## src/rtl/i2c_pkg.sv

```systemverilog
// rtl/i2c_pkg.sv - shared state encoding and bus constants for the I2C slave
package i2c_pkg;

    typedef enum logic [2:0] {
        IDLE,
        ADDR,
        ADDR_ACK,
        PTR,
        RX,
        TX,
        TX_ACK,
        IGNORE
    } i2c_state_e;

    localparam logic I2C_WRITE = 1'b0;
    localparam logic I2C_READ  = 1'b1;
    localparam logic ACK       = 1'b0;
    localparam logic NACK      = 1'b1;

endpackage

```

## src/rtl/i2c_line_filter.sv

```systemverilog
// rtl/i2c_line_filter.sv - SCL/SDA synchroniser, stability filter and bus-condition pulses
module i2c_line_filter #(
    parameter int unsigned FILT_LEN = 3
) (
    input  logic clk,
    input  logic rst_n,
    input  logic scl_in,
    input  logic sda_in,
    output logic sda_f,
    output logic scl_rise,
    output logic scl_fall,
    output logic start_det,
    output logic stop_det
);

    localparam logic [3:0] CNT_MAX = 4'(FILT_LEN - 1);

    // Bit 0 carries SCL, bit 1 carries SDA; both lines idle high out of reset.
    logic [1:0]      sync1, sync2, filt, filt_d;
    logic [1:0][3:0] cnt;

    always_ff @(posedge clk or negedge rst_n) begin
        if (!rst_n) begin
            sync1  <= 2'b11;
            sync2  <= 2'b11;
            filt   <= 2'b11;
            filt_d <= 2'b11;
            cnt    <= '0;
        end else begin
            sync1  <= {sda_in, scl_in};
            sync2  <= sync1;
            filt_d <= filt;
            for (int i = 0; i < 2; i++) begin
                if (sync2[i] == filt[i]) begin
                    cnt[i] <= '0;
                end else if (cnt[i] == CNT_MAX) begin
                    filt[i] <= sync2[i];
                    cnt[i]  <= '0;
                end else begin
                    cnt[i] <= cnt[i] + 4'd1;
                end
            end
        end
    end

    assign sda_f     = filt[1];
    assign scl_rise  = filt[0] & ~filt_d[0];
    assign scl_fall  = ~filt[0] & filt_d[0];
    // Judged against the current SCL level so a simultaneous SCL rise still yields START.
    assign start_det = filt[0] & filt_d[1] & ~filt[1];
    assign stop_det  = filt[0] & ~filt_d[1] & filt[1];

endmodule

```

## src/rtl/i2c_slave_regfile_ctrl.sv

```systemverilog
// rtl/i2c_slave_regfile_ctrl.sv - oversampled I2C slave with pointer-addressed register-file port
module i2c_slave_regfile_ctrl
    import i2c_pkg::*;
#(
    parameter logic [6:0]  SLAVE_ADDR = 7'h48,
    parameter int unsigned NUM_REGS   = 16,
    parameter int unsigned AUTO_INC   = 1,
    parameter int unsigned FILT_LEN   = 3,
    parameter int unsigned AW         = $clog2(NUM_REGS)
) (
    input  logic          clk,
    input  logic          rst_n,
    input  logic          scl_in,
    input  logic          sda_in,
    output logic          sda_oe,
    output logic [AW-1:0] reg_addr,
    output logic          reg_wr,
    output logic [7:0]    reg_wdata,
    output logic          reg_rd,
    input  logic [7:0]    reg_rdata,
    output logic          busy,
    output logic          addr_hit
);

    logic sda_f, scl_rise, scl_fall, start_det, stop_det;

    i2c_line_filter #(.FILT_LEN(FILT_LEN)) u_filter (
        .clk       (clk),
        .rst_n     (rst_n),
        .scl_in    (scl_in),
        .sda_in    (sda_in),
        .sda_f     (sda_f),
        .scl_rise  (scl_rise),
        .scl_fall  (scl_fall),
        .start_det (start_det),
        .stop_det  (stop_det)
    );

    i2c_state_e    state, state_next;
    logic [7:0]    shift, shift_n;
    logic [3:0]    bit_cnt, bit_cnt_n;
    logic          in_ack, in_ack_n;
    logic          rw, rw_n;
    logic [AW-1:0] ptr, ptr_n, ptr_inc;
    logic          rd_pend;
    logic [AW-1:0] reg_addr_n;
    logic [7:0]    reg_wdata_n;
    logic          sda_oe_n, reg_wr_n, reg_rd_n, busy_n, addr_hit_n;
    logic          bit_in, byte_done, ack_end;

    assign ptr_inc   = (ptr == AW'(NUM_REGS - 1)) ? '0 : ptr + 1'b1;
    assign bit_in    = scl_rise && !in_ack && (bit_cnt != 4'd8);
    assign byte_done = scl_fall && !in_ack && (bit_cnt == 4'd8);
    assign ack_end   = scl_fall && in_ack;

    always_ff @(posedge clk or negedge rst_n) begin
        if (!rst_n) begin
            state     <= IDLE;
            shift     <= '0;
            bit_cnt   <= '0;
            in_ack    <= 1'b0;
            rw        <= I2C_WRITE;
            ptr       <= '0;
            rd_pend   <= 1'b0;
            sda_oe    <= 1'b0;
            reg_addr  <= '0;
            reg_wr    <= 1'b0;
            reg_wdata <= '0;
            reg_rd    <= 1'b0;
            busy      <= 1'b0;
            addr_hit  <= 1'b0;
        end else begin
            state     <= state_next;
            shift     <= shift_n;
            bit_cnt   <= bit_cnt_n;
            in_ack    <= in_ack_n;
            rw        <= rw_n;
            ptr       <= ptr_n;
            rd_pend   <= reg_rd;
            sda_oe    <= sda_oe_n;
            reg_addr  <= reg_addr_n;
            reg_wr    <= reg_wr_n;
            reg_wdata <= reg_wdata_n;
            reg_rd    <= reg_rd_n;
            busy      <= busy_n;
            addr_hit  <= addr_hit_n;
        end
    end

    always_comb begin
        state_next  = state;
        shift_n     = shift;
        bit_cnt_n   = bit_cnt;
        in_ack_n    = in_ack;
        rw_n        = rw;
        ptr_n       = ptr;
        reg_addr_n  = reg_addr;
        reg_wdata_n = reg_wdata;
        sda_oe_n    = sda_oe;
        busy_n      = busy;
        reg_wr_n    = 1'b0;
        reg_rd_n    = 1'b0;
        addr_hit_n  = 1'b0;

        if (rd_pend) begin
            shift_n = reg_rdata;
        end

        if (stop_det) begin
            state_next = IDLE;
            sda_oe_n   = 1'b0;
            busy_n     = 1'b0;
        end else if (start_det) begin
            state_next = ADDR;
            sda_oe_n   = 1'b0;
            busy_n     = 1'b1;
            bit_cnt_n  = '0;
            in_ack_n   = 1'b0;
        end else begin
            if (bit_in && (state == ADDR || state == PTR || state == RX)) begin
                shift_n   = {shift[6:0], sda_f};
                bit_cnt_n = bit_cnt + 4'd1;
            end
            case (state)
                IDLE: ;
                ADDR: begin
                    if (byte_done) begin
                        if (shift[7:1] == SLAVE_ADDR) begin
                            addr_hit_n = 1'b1;
                            sda_oe_n   = 1'b1;
                            rw_n       = shift[0];
                            state_next = ADDR_ACK;
                        end else begin
                            sda_oe_n   = 1'b0;
                            state_next = IGNORE;
                        end
                    end
                end
                ADDR_ACK: begin
                    // Read data is fetched during the ACK clock so bit 7 is ready on its falling edge.
                    if (scl_rise && rw == I2C_READ) begin
                        reg_rd_n   = 1'b1;
                        reg_addr_n = ptr;
                        bit_cnt_n  = '0;
                        state_next = TX;
                    end else if (scl_fall && rw == I2C_WRITE) begin
                        sda_oe_n   = 1'b0;
                        bit_cnt_n  = '0;
                        state_next = PTR;
                    end
                end
                PTR: begin
                    if (byte_done) begin
                        if ({1'b0, shift} < 9'(NUM_REGS)) begin
                            ptr_n      = shift[AW-1:0];
                            sda_oe_n   = 1'b1;
                            in_ack_n   = 1'b1;
                            state_next = RX;
                        end else begin
                            sda_oe_n   = 1'b0;
                            state_next = IGNORE;
                        end
                    end
                end
                RX: begin
                    if (ack_end) begin
                        sda_oe_n  = 1'b0;
                        in_ack_n  = 1'b0;
                        bit_cnt_n = '0;
                    end else if (byte_done) begin
                        reg_wr_n    = 1'b1;
                        reg_addr_n  = ptr;
                        reg_wdata_n = shift;
                        sda_oe_n    = 1'b1;
                        in_ack_n    = 1'b1;
                        if (AUTO_INC != 0) begin
                            ptr_n = ptr_inc;
                        end
                    end
                end
                TX: begin
                    if (scl_fall) begin
                        if (bit_cnt == 4'd8) begin
                            sda_oe_n   = 1'b0;
                            state_next = TX_ACK;
                        end else begin
                            sda_oe_n  = ~shift[7];
                            shift_n   = {shift[6:0], 1'b0};
                            bit_cnt_n = bit_cnt + 4'd1;
                        end
                    end
                end
                TX_ACK: begin
                    if (scl_rise) begin
                        if (sda_f == ACK) begin
                            ptr_n      = ptr_inc;
                            reg_addr_n = ptr_inc;
                            reg_rd_n   = 1'b1;
                            bit_cnt_n  = '0;
                            state_next = TX;
                        end else if (sda_f == NACK) begin
                            state_next = IGNORE;
                        end
                    end
                end
                IGNORE: begin
                    sda_oe_n = 1'b0;
                end
                default: begin
                    state_next = IDLE;
                    sda_oe_n   = 1'b0;
                end
            endcase
        end
    end

endmodule

```

## config.mk

```make
export PLATFORM = asap7
export DESIGN_NAME = i2c_slave_regfile_ctrl
export DESIGN_NICKNAME = d
export VERILOG_FILES = /design/src/rtl/i2c_pkg.sv /design/src/rtl/i2c_line_filter.sv /design/src/rtl/i2c_slave_regfile_ctrl.sv
export SDC_FILE = /design/constraint.sdc
export NUM_CORES = 1
export LEC_CHECK = 0
export BUFFER_PORTS_ARGS = -buffer_cell BUFx2_ASAP7_75t_R
export CORE_UTILIZATION = 54
export CORNER = TC
export DETAILED_ROUTE_END_ITERATION = 12
export PLACE_DENSITY = 0.78
export REMOVE_ABC_BUFFERS = 1
export SLEW_MARGIN = 20
export SYNTH_ARGS = -nofsm -noshare
export SYNTH_HDL_FRONTEND = slang
export SYNTH_SLANG_ARGS = --single-unit
```

## constraint.sdc

```tcl
# times in ps, capacitances in fF
create_clock -name clk -period 270 [get_ports clk]
set_input_delay 54 -clock clk [delete_from_list [all_inputs] [get_ports clk]]
set_output_delay 54 -clock clk [all_outputs]
set_load 0.5 [all_outputs]
```

# After elaboration in Yosys (flattened, before gate mapping)
# Cells that the tools add are included.
[op_classes]
n_addsub = 4
n_lt_le_gt_ge = 1
n_eq_ne = 34
muxes = 80
n_bitwise = 17
n_reduce_logical = 26
[ops]
columns = ["cell", "n"]
rows = [
  ["2-to-1 mux 4 bit", 23],
  ["2-to-1 mux 8 bit", 7],
  ["inequality test 4 bit, second input constant", 9],
  ["2-to-1 mux 1 bit", 31],
  ["2-to-1 mux 3 bit", 10],
  ["case mux 4 bit (3 select lines)", 2],
  ["adder 4 x 1 -> 4 bit, second input constant", 4],
  ["case mux 4 bit (4 select lines)", 1],
  ["case mux 3 bit (5 select lines)", 1],
  ["AND reduction 5 bit", 3],
  ["AND reduction 7 bit", 2],
  ["== test 3 bit, second input constant", 4],
  ["inequality test 2 bit, second input constant", 6],
  ["inverter 1 bit", 11],
  ["inequality test 5 bit, second input constant", 2],
  ["AND reduction 9 bit", 1],
  ["nonzero test 3 bit", 3],
  ["== test 4 x 2 -> 1 bit, second input constant", 2],
  ["== test 4 bit, second input constant", 2],
  ["logical AND 1 bit", 8],
  ["< comparator 8 x 5 -> 1 bit, second input constant", 1],
  ["AND reduction 8 bit", 1],
  ["nonzero test 8 bit", 1],
  ["== test 7 bit, second input constant", 1],
  ["15 further kinds", 26],
]
[word_totals]
regBits = 55
in_bits = 12
output_inout_bits = 17
word_cells = 183

# Logic depth before layout (Yosys ltp)
# Gate-level depths: netlist (run 1).
[logic_depth]
word_depth = 11
depth_mapped = 8
ltp_nobuf = 6

# Modules after synthesis
# A second synthesis (run 1) with hierarchy kept.
[unflattened]
hier_cells = 341
hier_area_um2 = 47.924
[modules_own_cells]
columns = ["module", "instances", "cells_per_inst", "area_per_inst_um2", "seq_area_each_um2"]
rows = [
  ["i2c_slave_regfile_ctrl", 1, 283, 38.054, 14.784],
  ["i2c_line_filter", 1, 58, 9.871, 6.065],
]

# Least setup slack after synthesis (run 1)
# OpenSTA, ideal clock, no wires.
[synth_path]
path_kind = "register -> register"
start = "register state[2]"
end = "register shift[0]"
setup_time_ps = 20.8
arrival_ps = 269.1
required_ps = 249.2
setup_slack_ps = -19.9
path_stages_with_launch = 7
n_path_buf = 2
synth_period_minus_slack_ps = 289.9
cell_sequence = "DFFASRHQNx1 BUFx3 NAND2x1 AOI211x1 OAI21x1 BUFx6f AO32x2"
[synth_via]
elab_chain_len = 10
word_cells_on_any_way = 13
[synth_rtl]
columns = ["element", "line_no", "rtl"]
rows = [
  ["start, declared", "i2c_slave_regfile_ctrl.sv:39", "i2c_state_e state, state_next;"],
  ["start signal, assigned", "i2c_slave_regfile_ctrl.sv:73", "state <= state_next;"],
  ["== test 3 x 1 -> 1 bit / == test 3 x 2 -> 1 bit (equally long branches)", "i2c_slave_regfile_ctrl.sv:120", "if (bit_in && (state == ADDR || state == PTR || state == RX)) begin"],
  ["logical OR 1 bit (2 in series)", "i2c_slave_regfile_ctrl.sv:120", ""],
  ["logical AND 1 bit", "i2c_slave_regfile_ctrl.sv:120", ""],
  ["2-to-1 mux 8 bit", "i2c_slave_regfile_ctrl.sv:120", ""],
  ["2-to-1 mux 8 bit", "i2c_slave_regfile_ctrl.sv:183", "if (bit_cnt == 4'd8) begin"],
  ["2-to-1 mux 8 bit", "i2c_slave_regfile_ctrl.sv:182", "if (scl_fall) begin"],
  ["2-to-1 mux 8 bit (*)", "i2c_slave_regfile_ctrl.sv:124", "case (state)"],
  ["2-to-1 mux 8 bit (*)", "i2c_slave_regfile_ctrl.sv:113", "end else if (start_det) begin"],
  ["2-to-1 mux 8 bit (*)", "i2c_slave_regfile_ctrl.sv:109", "if (stop_det) begin"],
  ["net shift_n[0]", "i2c_slave_regfile_ctrl.sv:40", "logic [7:0] shift, shift_n;"],
  ["end signal, assigned", "i2c_slave_regfile_ctrl.sv:74", "shift <= shift_n;"],
  ["end, declared", "i2c_slave_regfile_ctrl.sv:40", ""],
]
# The timed path passes the listed nets; every way through them passes the cells marked *.
# A chain may end at the register's enable or synchronous reset.

# Worst setup path in the final report (run 1)
[layout_path]
start = "register state[0]"
end = "register reg_addr[1]"
[layout_via]
elab_chain_len = 3
word_cells_on_any_way = 11
[layout_rtl]
columns = ["element", "line_no", "rtl"]
rows = [
  ["== test 3 bit / == test 3 x 2 -> 1 bit (equally long branches)", "i2c_slave_regfile_ctrl.sv:124", ""],
  ["inequality test 2 bit (no source line) / nonzero test 3 bit (equally long branches)", "n/a", ""],
  ["AND reduction 8 bit (no source line)", "n/a", ""],
  ["end signal, assigned", "i2c_slave_regfile_ctrl.sv:81", "reg_addr <= reg_addr_n;"],
  ["end, declared", "i2c_slave_regfile_ctrl.sv:16", "output logic [AW-1:0] reg_addr,"],
]
# Several ways; a longest one is shown, not always the timed one.

==> reports/summary.txt, run 1 <==
Seq/Total Area, Yosys = 0.439
Post-layout nets = 512
Skew-Pair Late Insertion Delay = 62 ps
CP top delay family = simple AND/OR/NAND/NOR gates
Cell Area, Synth = 47.5 µm²
placed insts = 531
M4 routed WL = 96 µm
area of the core = 85.8 µm²
post-detail-place hpwl = 743 µm
DIE HEIGHT = 11.4 µm
starting density of the core = 0.554
Inserted Diodes = 0
normalized max-slew margin = 0.560
clock root buffer master = BUFx2
CP Buf/Inv Count = 1
Peak VDD IR = 0.00648 V
# IOs = 29
CTS Buf Count = 5
YS warnings = 1
Die Width = 11.4 µm
Synth area leaders = DFFASRHQNx1, NAND2x1, OA21x2
max cap viols = 0
Finished Cell Area = 63.1 µm²
RePlAce Congestion = 0.647
Critical Path RT = 318 ps
area leader, netlist = DFFASRHQNx1
die area = 129 µm²
CP cell instances = BUFx6f, AND4x1, OR3x1, OR4x2, NAND2x1, AND2x4
slowest CP cell = DFFASRHQNx1
Pwr Density = 21,600 nW/µm²
wl on M2 = 335 µm
RSZ-0062 raised after global routing = yes
Hold WS = 2.90 ps
Worst Tran Pin Value = 141 ps
Post-synth ARST share = 1.00
Final Skew = 7.89 ps
# clock sinks = 55
failing checks = negative setup slack
FMAX = 3410 MHz
Final Cycle Share = 1.08
drt total wl = 1030 µm
DR vias = 3,777
Crit Path Class = register to register
status = complete, but fails checks
Total Power = 1.36 mW
1st-iter DRT viols = 85
flops & latches, synth = 55
Layout area overhead = 32.9%
ys flop type = DFFASRHQNx1
drt pass-1 iters = 4
final setup fails = 32
Slew Limit Fails = 0
critical path capture point type = register
first-pass GRT wire length = 1610 µm
Syn Inst Count = 340
DRC = 0
DR WL M3 = 565 µm
Critical Path AT = 341 ps
layout cell share with drive strength beyond 1 = 0.433
LEAKAGE = 52.1 nW
Crit Path Max Fanout = 8
vias in the first global route = 3,501
Antenna Violating Nets Remaining = 0
GR Overflow Total = 0
slowest stage delay, CP = 84 ps
Synth top area share = 0.439
CTS tree = built
Distinct cells, synth = 42
placed cell area = 57.8 µm²
Max clock buf depth = 2
CP Launch Type = register
Avg WL per Cell = 1.81 µm
largest net degree at the start of global routing = 30
Buffers on Ports = 28
vias per cell = 6.64
Worst Setup Slack, final = -22.9 ps
row cnt = 34
Hold Path Class = input pin to async pin
Hold Vio Cnt, Final = 0
Setup WS pre-CTS = -17.3 ps
post-route non-filler standard cell count = 569
clk slew on worst S/H paths = 53 ps
Mean Syn Cell Area = 0.140 µm²
total track usage = 0.0982
H-Tree Depth = 2
clock period minus worst slack = 293 ps
-- sequential cells by signal, indices dropped and copies added, names as in the netlist, 2 cells and up --
| name | flops |
|---|---|
| u_filter.cnt | 8 |
| reg_addr | 4 |
| u_filter.filt | 2 |
| shift | 8 |
| bit_cnt | 4 |
| u_filter.sync2 | 2 |
| ptr | 4 |
| state | 3 |
| reg_wdata | 8 |
| u_filter.sync1 | 2 |
| u_filter.filt_d | 2 |
-- final timing paths --
path,startpoint,endpoint,slack (ps),cells after the start
max,state[0]$_DFFE_PN0P_,reg_addr[1]$_DFFE_PN0P_,-23,6
min,rst_n,u_filter.cnt[3]$_DFF_PN0_,3,1
max reg2reg,state[0]$_DFFE_PN0P_,reg_addr[1]$_DFFE_PN0P_,-23,6
min reg2reg,u_filter.sync1[1]$_DFF_PN1_,u_filter.sync2[1]$_DFF_PN1_,43,1
max in group asynchronous,rst_n,sda_oe$_DFFE_PN0P_,177,2
min in group clk,sda_in,u_filter.sync1[1]$_DFF_PN1_,16,3
-- kinds of logic after synthesis --
logic type      Yosys count  synth area share
xor+xnor                  7            0.0236
simple gates            127             0.244
buf+inv                  58            0.0737
flops                    55             0.439
other cells               1          0.000921
compound gates           92             0.218
-- power breakdown --
group	total, mW	leakage (nW)	switching (mW)	internal [mW]
Combinational	0.905	42.6	0.417	0.488
Sequential	0.348	8.76	0.0645	0.284
Clock	0.108	0.671	0.0820	0.0262
-- placed cells by master (no fill, tap or decap), types with 2 or more instances in the layout --
cell / instances
AO22x1: 2
AO221x1: 2
OR4x1: 3
INVx1: 40
INVx2: 3
OAI22x1: 4
BUFx2: 38
NAND2x2: 3
INVx4: 2
AO32x1: 5
NOR2x1: 6
NAND3x1: 2
AND3x1: 13
XOR2x2: 4
AND2x2: 20
NOR2x2: 6
NAND2x1: 28
AO21x1: 25
AND4x1: 7
OR3x2: 2
OAI21x1: 9
OR3x1: 21
OR2x2: 3
INVx3: 3
TIEHIx1: 55
OA211x2: 9
OA21x2: 25
XNOR2x2: 3
AOI21x1: 3
AND3x4: 4
AND2x4: 5
BUFx3: 57
DFFASRHQNx1: 55
BUFx6f: 20
-- area by class of cell --
class	instances	area, µm²
Clock inverter	3	0.496
Tap cell	68	1.98
Clock buffer	5	0.365
Multi-Input combinational cell	226	24.3
Inverter	47	2.32
Tie cell	55	2.41
Timing Repair Buffer	110	10.3
Sequential cell	55	20.8
Fill cell	415	22.7
-- cells in the mapped netlist, types with 2 or more instances --
master,instances
DFFASRHQNx1,55
INVx1,42
NAND2x1,31
AO21x1,25
OA21x2,25
AND2x2,24
OR3x1,21
AND3x1,18
NOR2x1,12
OA211x2,9
OAI21x1,9
AND4x1,7
AO32x1,5
BUFx2,4
OAI22x1,4
OR4x1,4
XOR2x2,4
AO22x1,3
AOI21x1,3
BUFx3,3
OR2x2,3
XNOR2x2,3
AO221x1,2
BUFx6f,2
INVx2,2
INVx4,2
NAND3x1,2
OR3x2,2
-- through the flow --
step | TNS [ps] | utilization
global placement | -155 | 0.674
finish | -441 | 0.735
global route | -657 | 0.735
CTS | -296 | 0.711
floorplan | -1771 | -
detailed placement | -296 | 0.674
-- what timing repair did --
| item | in CTS | in global routing |
|---|---|---|
| pin swaps | 19 | 24 |
| endpoints found under the hold margin | 2 | 0 |
| resized for setup | 17 | 21 |
| setup endpoints to repair | 32 | 34 |
| hold buffers | 4 | 0 |
| setup buffers | 13 | 11 |
| gates cloned | 1 | 1 |
-- per-layer routing --
| metal | vias to the layer above | GRT usage | part of all wire |
|---|---|---|---|
| M7 | - | 0 | 0 |
| M2 | 2045 | 0.204 | 0.33 |
| M3 | 265 | 0.223 | 0.55 |
| M1 | 1429 | - | - |
| M6 | 0 | 0 | 0 |
| M4 | 38 | 0.0211 | 0.093 |
| M5 | 0 | 0.0262 | 0.031 |
(Power assumes the default switching activity.)
==> run 2, diff against run 1 <==
--- a/config.mk
+++ b/config.mk
@@ -5,8 +5,9 @@
 export SDC_FILE = /design/constraint.sdc
 export NUM_CORES = 1
 export LEC_CHECK = 0
+export ABC_AREA = 1
 export BUFFER_PORTS_ARGS = -buffer_cell BUFx2_ASAP7_75t_R
-export CORE_UTILIZATION = 54
+export CORE_UTILIZATION = 55
 export CORNER = TC
 export DETAILED_ROUTE_END_ITERATION = 12
 export PLACE_DENSITY = 0.78
==> run 2 against run 1 <==
  * The flow still finishes with violations (negative setup slack)
  * Die area grew 8.9%
  * Synthesized cell count grew 20%
  * Global-route usage shrank 0.067 points
  * Non-clock buffer count grew 18
  * Clock skew grew 0.66 ps
  * Maximum frequency grew 1.1%
  * Count of clock-buffer cells in the layout grew 2
  * Critical path depth grew 3
  * Critical path type unchanged
  * Critical endpoint is now shift[0]$_DFF_PN0_
==> reports/summary.txt, run 2 <==
Synth area leaders = DFFASRHQNx1, NAND2x1, NOR2x1
r2r startpoint = u_filter.filt_d[0]$_DFF_PN1_
Final Skew = 8.55 ps
Cell Area, Synth = 53.6 µm²
commonest non-fill, non-tap cell in the layout = BUFx3
Reg2Reg Depth = 9
# IOs = 29
FMAX = 3450 MHz
failing checks = negative setup slack
RePlAce Congestion = 0.604
row cnt = 36
1st-iter DRT viols = 63
Fill cells = 427
Peak VDD IR = 0.00989 V
slowest stage delay, CP = 75 ps
GR Overflow Total = 0
# clock sinks = 55
max cap viols = 0
Die Width = 11.9 µm
multi-input logic area = 31.0 µm²
Final Cycle Share = 1.07
Inserted Diodes = 0
post-layout util = 0.757
Total Power = 1.60 mW
normalized max-slew margin = 0.658
status = complete, but fails checks
Hold Vio Cnt, Final = 0
clk slew on worst S/H paths = 53 ps
vias per cell = 6.22
Distinct cells, synth = 30
area leader, netlist = DFFASRHQNx1
final setup fails = 34
Synth top area share = 0.389
layout cell share with drive strength beyond 1 = 0.365
Reg2Reg Setup Slack = -20 ps
clock period minus worst slack = 290 ps
most common cell in the netlist = NAND2x1
Antenna Violating Nets Remaining = 0
Post-synth top cells = NAND2x1, NOR2x1, INVx1
slowest CP cell = DFFASRHQNx1
DIE HEIGHT = 11.9 µm
vias in the first global route = 3,838
area of the core = 95.5 µm²
critical path capture point type = register
Largest regs = reg_wdata (8), shift (8), u_filter.cnt (8)
FF+latch area = 20.8 µm²
Syn Inst Count = 408
Layout area overhead = 35.0%
first-pass GRT wire length = 1770 µm
Worst Tran Pin Value = 110 ps
CP Launch Type = register
Post-layout nets = 600
Seq/Total Area, Yosys = 0.389
drt pass-1 iters = 4
drt total wl = 1110 µm
RSZ-0062 raised after global routing = yes
Mean Syn Cell Area = 0.131 µm²
Crit Path Max Fanout = 8
Pwr Density = 22,100 nW/µm²
Finished Cell Area = 72.3 µm²
total track usage = 0.0975
DRC = 0
largest net degree at the start of global routing = 32
post-detail-place hpwl = 801 µm
Worst Setup Slack, final = -19.7 ps
CTS Buf Count = 5
Skew-Pair Late Insertion Delay = 61 ps
DR vias = 4,112
LEAKAGE = 60.2 nW
die area = 141 µm²
crit path launch = u_filter.filt_d[0]$_DFF_PN1_
Post-synth ARST share = 1.00
Critical Path RT = 312 ps
starting density of the core = 0.561
clock root buffer master = BUFx2
YS warnings = 1
CTS tree = built
Buffers on Ports = 28
flops & latches, synth = 55
Max clock buf depth = 2
Avg WL per Cell = 1.68 µm
Hold Path Class = input pin to async pin
placed cell area = 66.1 µm²
Setup TNS Final = -282 ps
most frequent cells in the layout = BUFx3, DFFASRHQNx1, TIEHIx1
ys flop type = DFFASRHQNx1
Slew Limit Fails = 0
Critical Path AT = 331 ps
H-Tree Depth = 2
Crit Path Class = register to register
CP cell instances = INVx2, NOR2x1, NAND2x1, NOR2x1, NAND2x2, OAI21x1, NAND2x2, INVx6, OAI21x1
reg2reg end = shift[0]$_DFF_PN0_
==> run 2: worst max-delay path by stage <==
stage                                          end  depth (start not counted)
final                           shift[0]$_DFF_PN0_                          9
after global routing            shift[0]$_DFF_PN0_                          9
after CTS                       shift[0]$_DFF_PN0_                          9
after detailed placement   reg_addr[3]$_DFFE_PN0P_                          8
after global placement     reg_addr[3]$_DFFE_PN0P_                          8
after floorplan           reg_wdata[0]$_DFFE_PN0P_                          6
==> run 2: report_power, final <==
group          total (mW)  internal, mW  switching [mW]
sequential          0.332         0.280          0.0525
combinational        1.15         0.515           0.631
clock               0.118        0.0401          0.0777
total                1.60         0.835           0.761
==> run 2: worst max-delay path, delay by kind of cell (launching register included) <==
kind,cells,cell delay [ps]
simple gates,5,113
flops,1,75
buf+inv,2,43
compound gates,2,37
==> run 2: through the flow <==
stage / hold slack [ps] / cells / setup WS (ps)
floorplan: 27.3 / 453 / -94.7
global placement: 46.8 / 627 / -19.5
detailed placement: 48.2 / 627 / -25.7
CTS: 0.382 / 650 / -20.6
global route: 14.1 / 661 / -30.2
finish: 13.5 / 661 / -19.7
==> run 2: layout make-up <==
class                      instances  share of cell area
clock inverter                     1             0.00121
sequential                        55               0.288
timing repair buffer             128               0.166
tie                               55              0.0333
multi-input combinational        278               0.429
inverter                          65              0.0445
tap                               72              0.0290
clock buffer                       7             0.00887
==> run 2: what timing repair did <==
action	4_1_cts	5_1_grt
hold buffers	3	2
pin swaps	27	33
hold endpoints to repair	8	2
cloned	0	2
setup buffers	14	8
gates resized for setup	21	47
setup endpoints to repair	34	35
==> run 2: cell families after synthesis <==
logic type                count (synthesis)  synth area share
AOI/OAI and AO/OA                        88             0.175
xor gates and xnor gates                  7            0.0210
buffers and inverters                    74            0.0762
DFF                                      55             0.389
other                                     1          0.000816
and+or+nand+nor                         183             0.338
==> run 2: per-layer routing <==
layer  wire length (µm)  vias to the layer above  track usage
M1                    -                     1591            -
M2                  378                     2248        0.220
M3                  601                      239        0.212
M4                  102                       34       0.0215
M5                   30                        0       0.0193
M6                    0                        0            0
M7                    0                        -            0
==> run 3, diff against run 2 <==
--- a/config.mk
+++ b/config.mk
@@ -5,12 +5,11 @@
 export SDC_FILE = /design/constraint.sdc
 export NUM_CORES = 1
 export LEC_CHECK = 0
-export ABC_AREA = 1
 export BUFFER_PORTS_ARGS = -buffer_cell BUFx2_ASAP7_75t_R
-export CORE_UTILIZATION = 55
+export CORE_UTILIZATION = 60
 export CORNER = TC
 export DETAILED_ROUTE_END_ITERATION = 12
-export PLACE_DENSITY = 0.78
+export PLACE_DENSITY = 0.82
 export REMOVE_ABC_BUFFERS = 1
 export SLEW_MARGIN = 20
 export SYNTH_ARGS = -nofsm -noshare
==> constraint.sdc (replaced) <==
# times in ps, capacitances in fF
create_clock -name clk -period 320 [get_ports clk]
set_input_delay 64 -clock clk [delete_from_list [all_inputs] [get_ports clk]]
set_output_delay 64 -clock clk [all_outputs]
set_load 0.5 [all_outputs]
==> run 3 against run 2 <==
  * Largest cell class unchanged
  * Core utilization decreased by 4.0 points
  * First-iteration DRC count decreased by 9.5%
  * Register-to-register slack improved by 29 ps
  * Clock skew decreased by 0.91 ps
  * Cell count decreased by 24%
  * Design area decreased by 24%
  * Highest routed layer unchanged
  * Sequential power decreased by 11%
  * Worst hold slack got worse by 2.6 ps
  * Largest power group unchanged
  * The run now ends clean
==> reports/summary.txt, run 3 (synthesis results as in run 1) <==
starting density of the core = 0.620
# clock sinks = 55
Critical Path AT = 353 ps
most frequent cells in the layout = DFFASRHQNx1, TIEHIx1, INVx1
FF+latch area = 20.8 µm²
Skew-Pair Late Insertion Delay = 61 ps
Max clock buf depth = 2
post-layout util = 0.717
post-detail-place hpwl = 649 µm
FMAX = 3220 MHz
Buffers on Ports = 28
Crit Path Class = register to register
Avg WL per Cell = 1.71 µm
H-Tree Depth = 2
slowest stage delay, CP = 71 ps
Post-layout nets = 449
Pwr Density = 17,300 nW/µm²
Antenna Violating Nets Remaining = 0
layout cell share with drive strength beyond 1 = 0.311
Largest regs = reg_wdata (8), shift (8), u_filter.cnt (8)
Layout area overhead = 15.6%
clock root buffer master = BUFx2
total track usage = 0.0896
multi-input logic area = 23.1 µm²
area of the core = 76.5 µm²
vias in the first global route = 3,207
critical path capture point type = register
Worst Tran Pin Value = 157 ps
first-pass GRT wire length = 1440 µm
most used cell, CP = OAI21x1
LEAKAGE = 38.7 nW
CP cell instances = INVx1, OR3x2, AOI211x1, OAI21x1, BUFx3, NAND2x1, OAI21x1
clock period minus worst slack = 310 ps
Crit Path Max Fanout = 14
Slew Limit Fails = 0
1st-iter DRT viols = 57
Hold Path Class = input pin to register
DIE HEIGHT = 10.9 µm
Fill cells = 395
Final Cycle Share = 0.969
row cnt = 32
GR Overflow Total = 0
RePlAce Congestion = 0.577
CTS Buf Count = 5
die area = 119 µm²
final setup fails = 0
Inserted Diodes = 0
max cap viols = 0
Hold WS = 11.0 ps
normalized max-slew margin = 0.508
Final Skew = 7.65 ps
CTS tree = built
Die Width = 10.9 µm
DRC = 0
clk slew on worst S/H paths = 54 ps
# IOs = 29
Setup TNS Final = 0 ps
CP Launch Type = register
RSZ-0062 raised after global routing = no
drt pass-1 iters = 4
Hold Vio Cnt, Final = 0
drt total wl = 858 µm
vias per cell = 6.87
Critical Path RT = 363 ps
DR vias = 3,449
largest net degree at the start of global routing = 34
status = completed
slowest CP cell = DFFASRHQNx1
Peak VDD IR = 0.00471 V
==> run 3: cell count changes in the layout (fill, tap and decap cells not counted), moves of 12 or more <==
cell and change:
BUFx6f -19, OR3x1 +15, NOR2x1 -31, NAND2x2 -15, NAND3x1 -12, AND2x2 +17, OA21x2 +17, OAI21x1 -13
BUFx3 -55, AOI21x1 -25, NAND2x1 -20, NOR2x2 -18
==> run 3: what timing repair did <==
action                                 4_1_cts  5_1_grt
endpoints found under the hold margin        2        0
hold buffers                                 2        0
setup buffers                                0        0
gates resized for setup                      0        0
==> run 3: worst paths after layout <==
path / from / to / slack [ps] / depth (start not counted)
max: state[1]$_DFFE_PN0P_ / shift[2]$_DFF_PN0_ / 10 / 7
min: sda_in / u_filter.sync1[1]$_DFF_PN1_ / 11 / 2
max reg2reg: state[1]$_DFFE_PN0P_ / shift[2]$_DFF_PN0_ / 10 / 7
min reg2reg: u_filter.sync1[1]$_DFF_PN1_ / u_filter.sync2[1]$_DFF_PN1_ / 47 / 1
max in group asynchronous: rst_n / ptr[3]$_DFFE_PN0P_ / 209 / 2
min in group asynchronous: rst_n / reg_wdata[4]$_DFFE_PN0P_ / 18 / 1
==> run 3: power breakdown <==
part | switching [mW] | internal [mW]
sequential | 0.0578 | 0.239
combinational | 0.289 | 0.270
clock | 0.0694 | 0.0222
==> run 3: final cells by class <==
type | instances | share of cell area
multi-input cells | 226 | 0.421
flip-flops and latches | 55 | 0.380
repair buffers | 47 | 0.0680
tie cells | 55 | 0.0438
inverters | 47 | 0.0415
well taps | 64 | 0.0340
clock buffers | 5 | 0.00664
clock inverters | 3 | 0.00531
==> run 3: per-stage QoR <==
stage | instances | setup slack, ps | instance area (µm²) | power (mW)
after floorplan | 383 | -40.8 | 48.6 | 0.749
after global placement | 492 | 26.2 | 54.1 | 0.848
after detailed placement | 492 | 23.1 | 54.1 | 0.855
after CTS | 502 | 12.0 | 54.9 | 0.943
after global routing | 502 | 1.25 | 54.9 | 0.982
final | 502 | 9.77 | 54.9 | 0.948
==> run 3: worst max-delay path, delay by kind of cell, from the launching register on <==
kind            cells  cell delay (ps)
flops               1               71
compound gates      3               75
simple gates        2               57
buf+inv             2               83
==> run 3: per-layer routing <==
layer | vias to the layer above | global-route usage | routed length (µm)
M2 | 1843 | 0.207 | 294
M7 | - | 0 | 0
M1 | 1303 | - | -
M5 | 0 | 0.0253 | 24
M3 | 272 | 0.183 | 435
M6 | 0 | 0 | 0
M4 | 31 | 0.0224 | 103
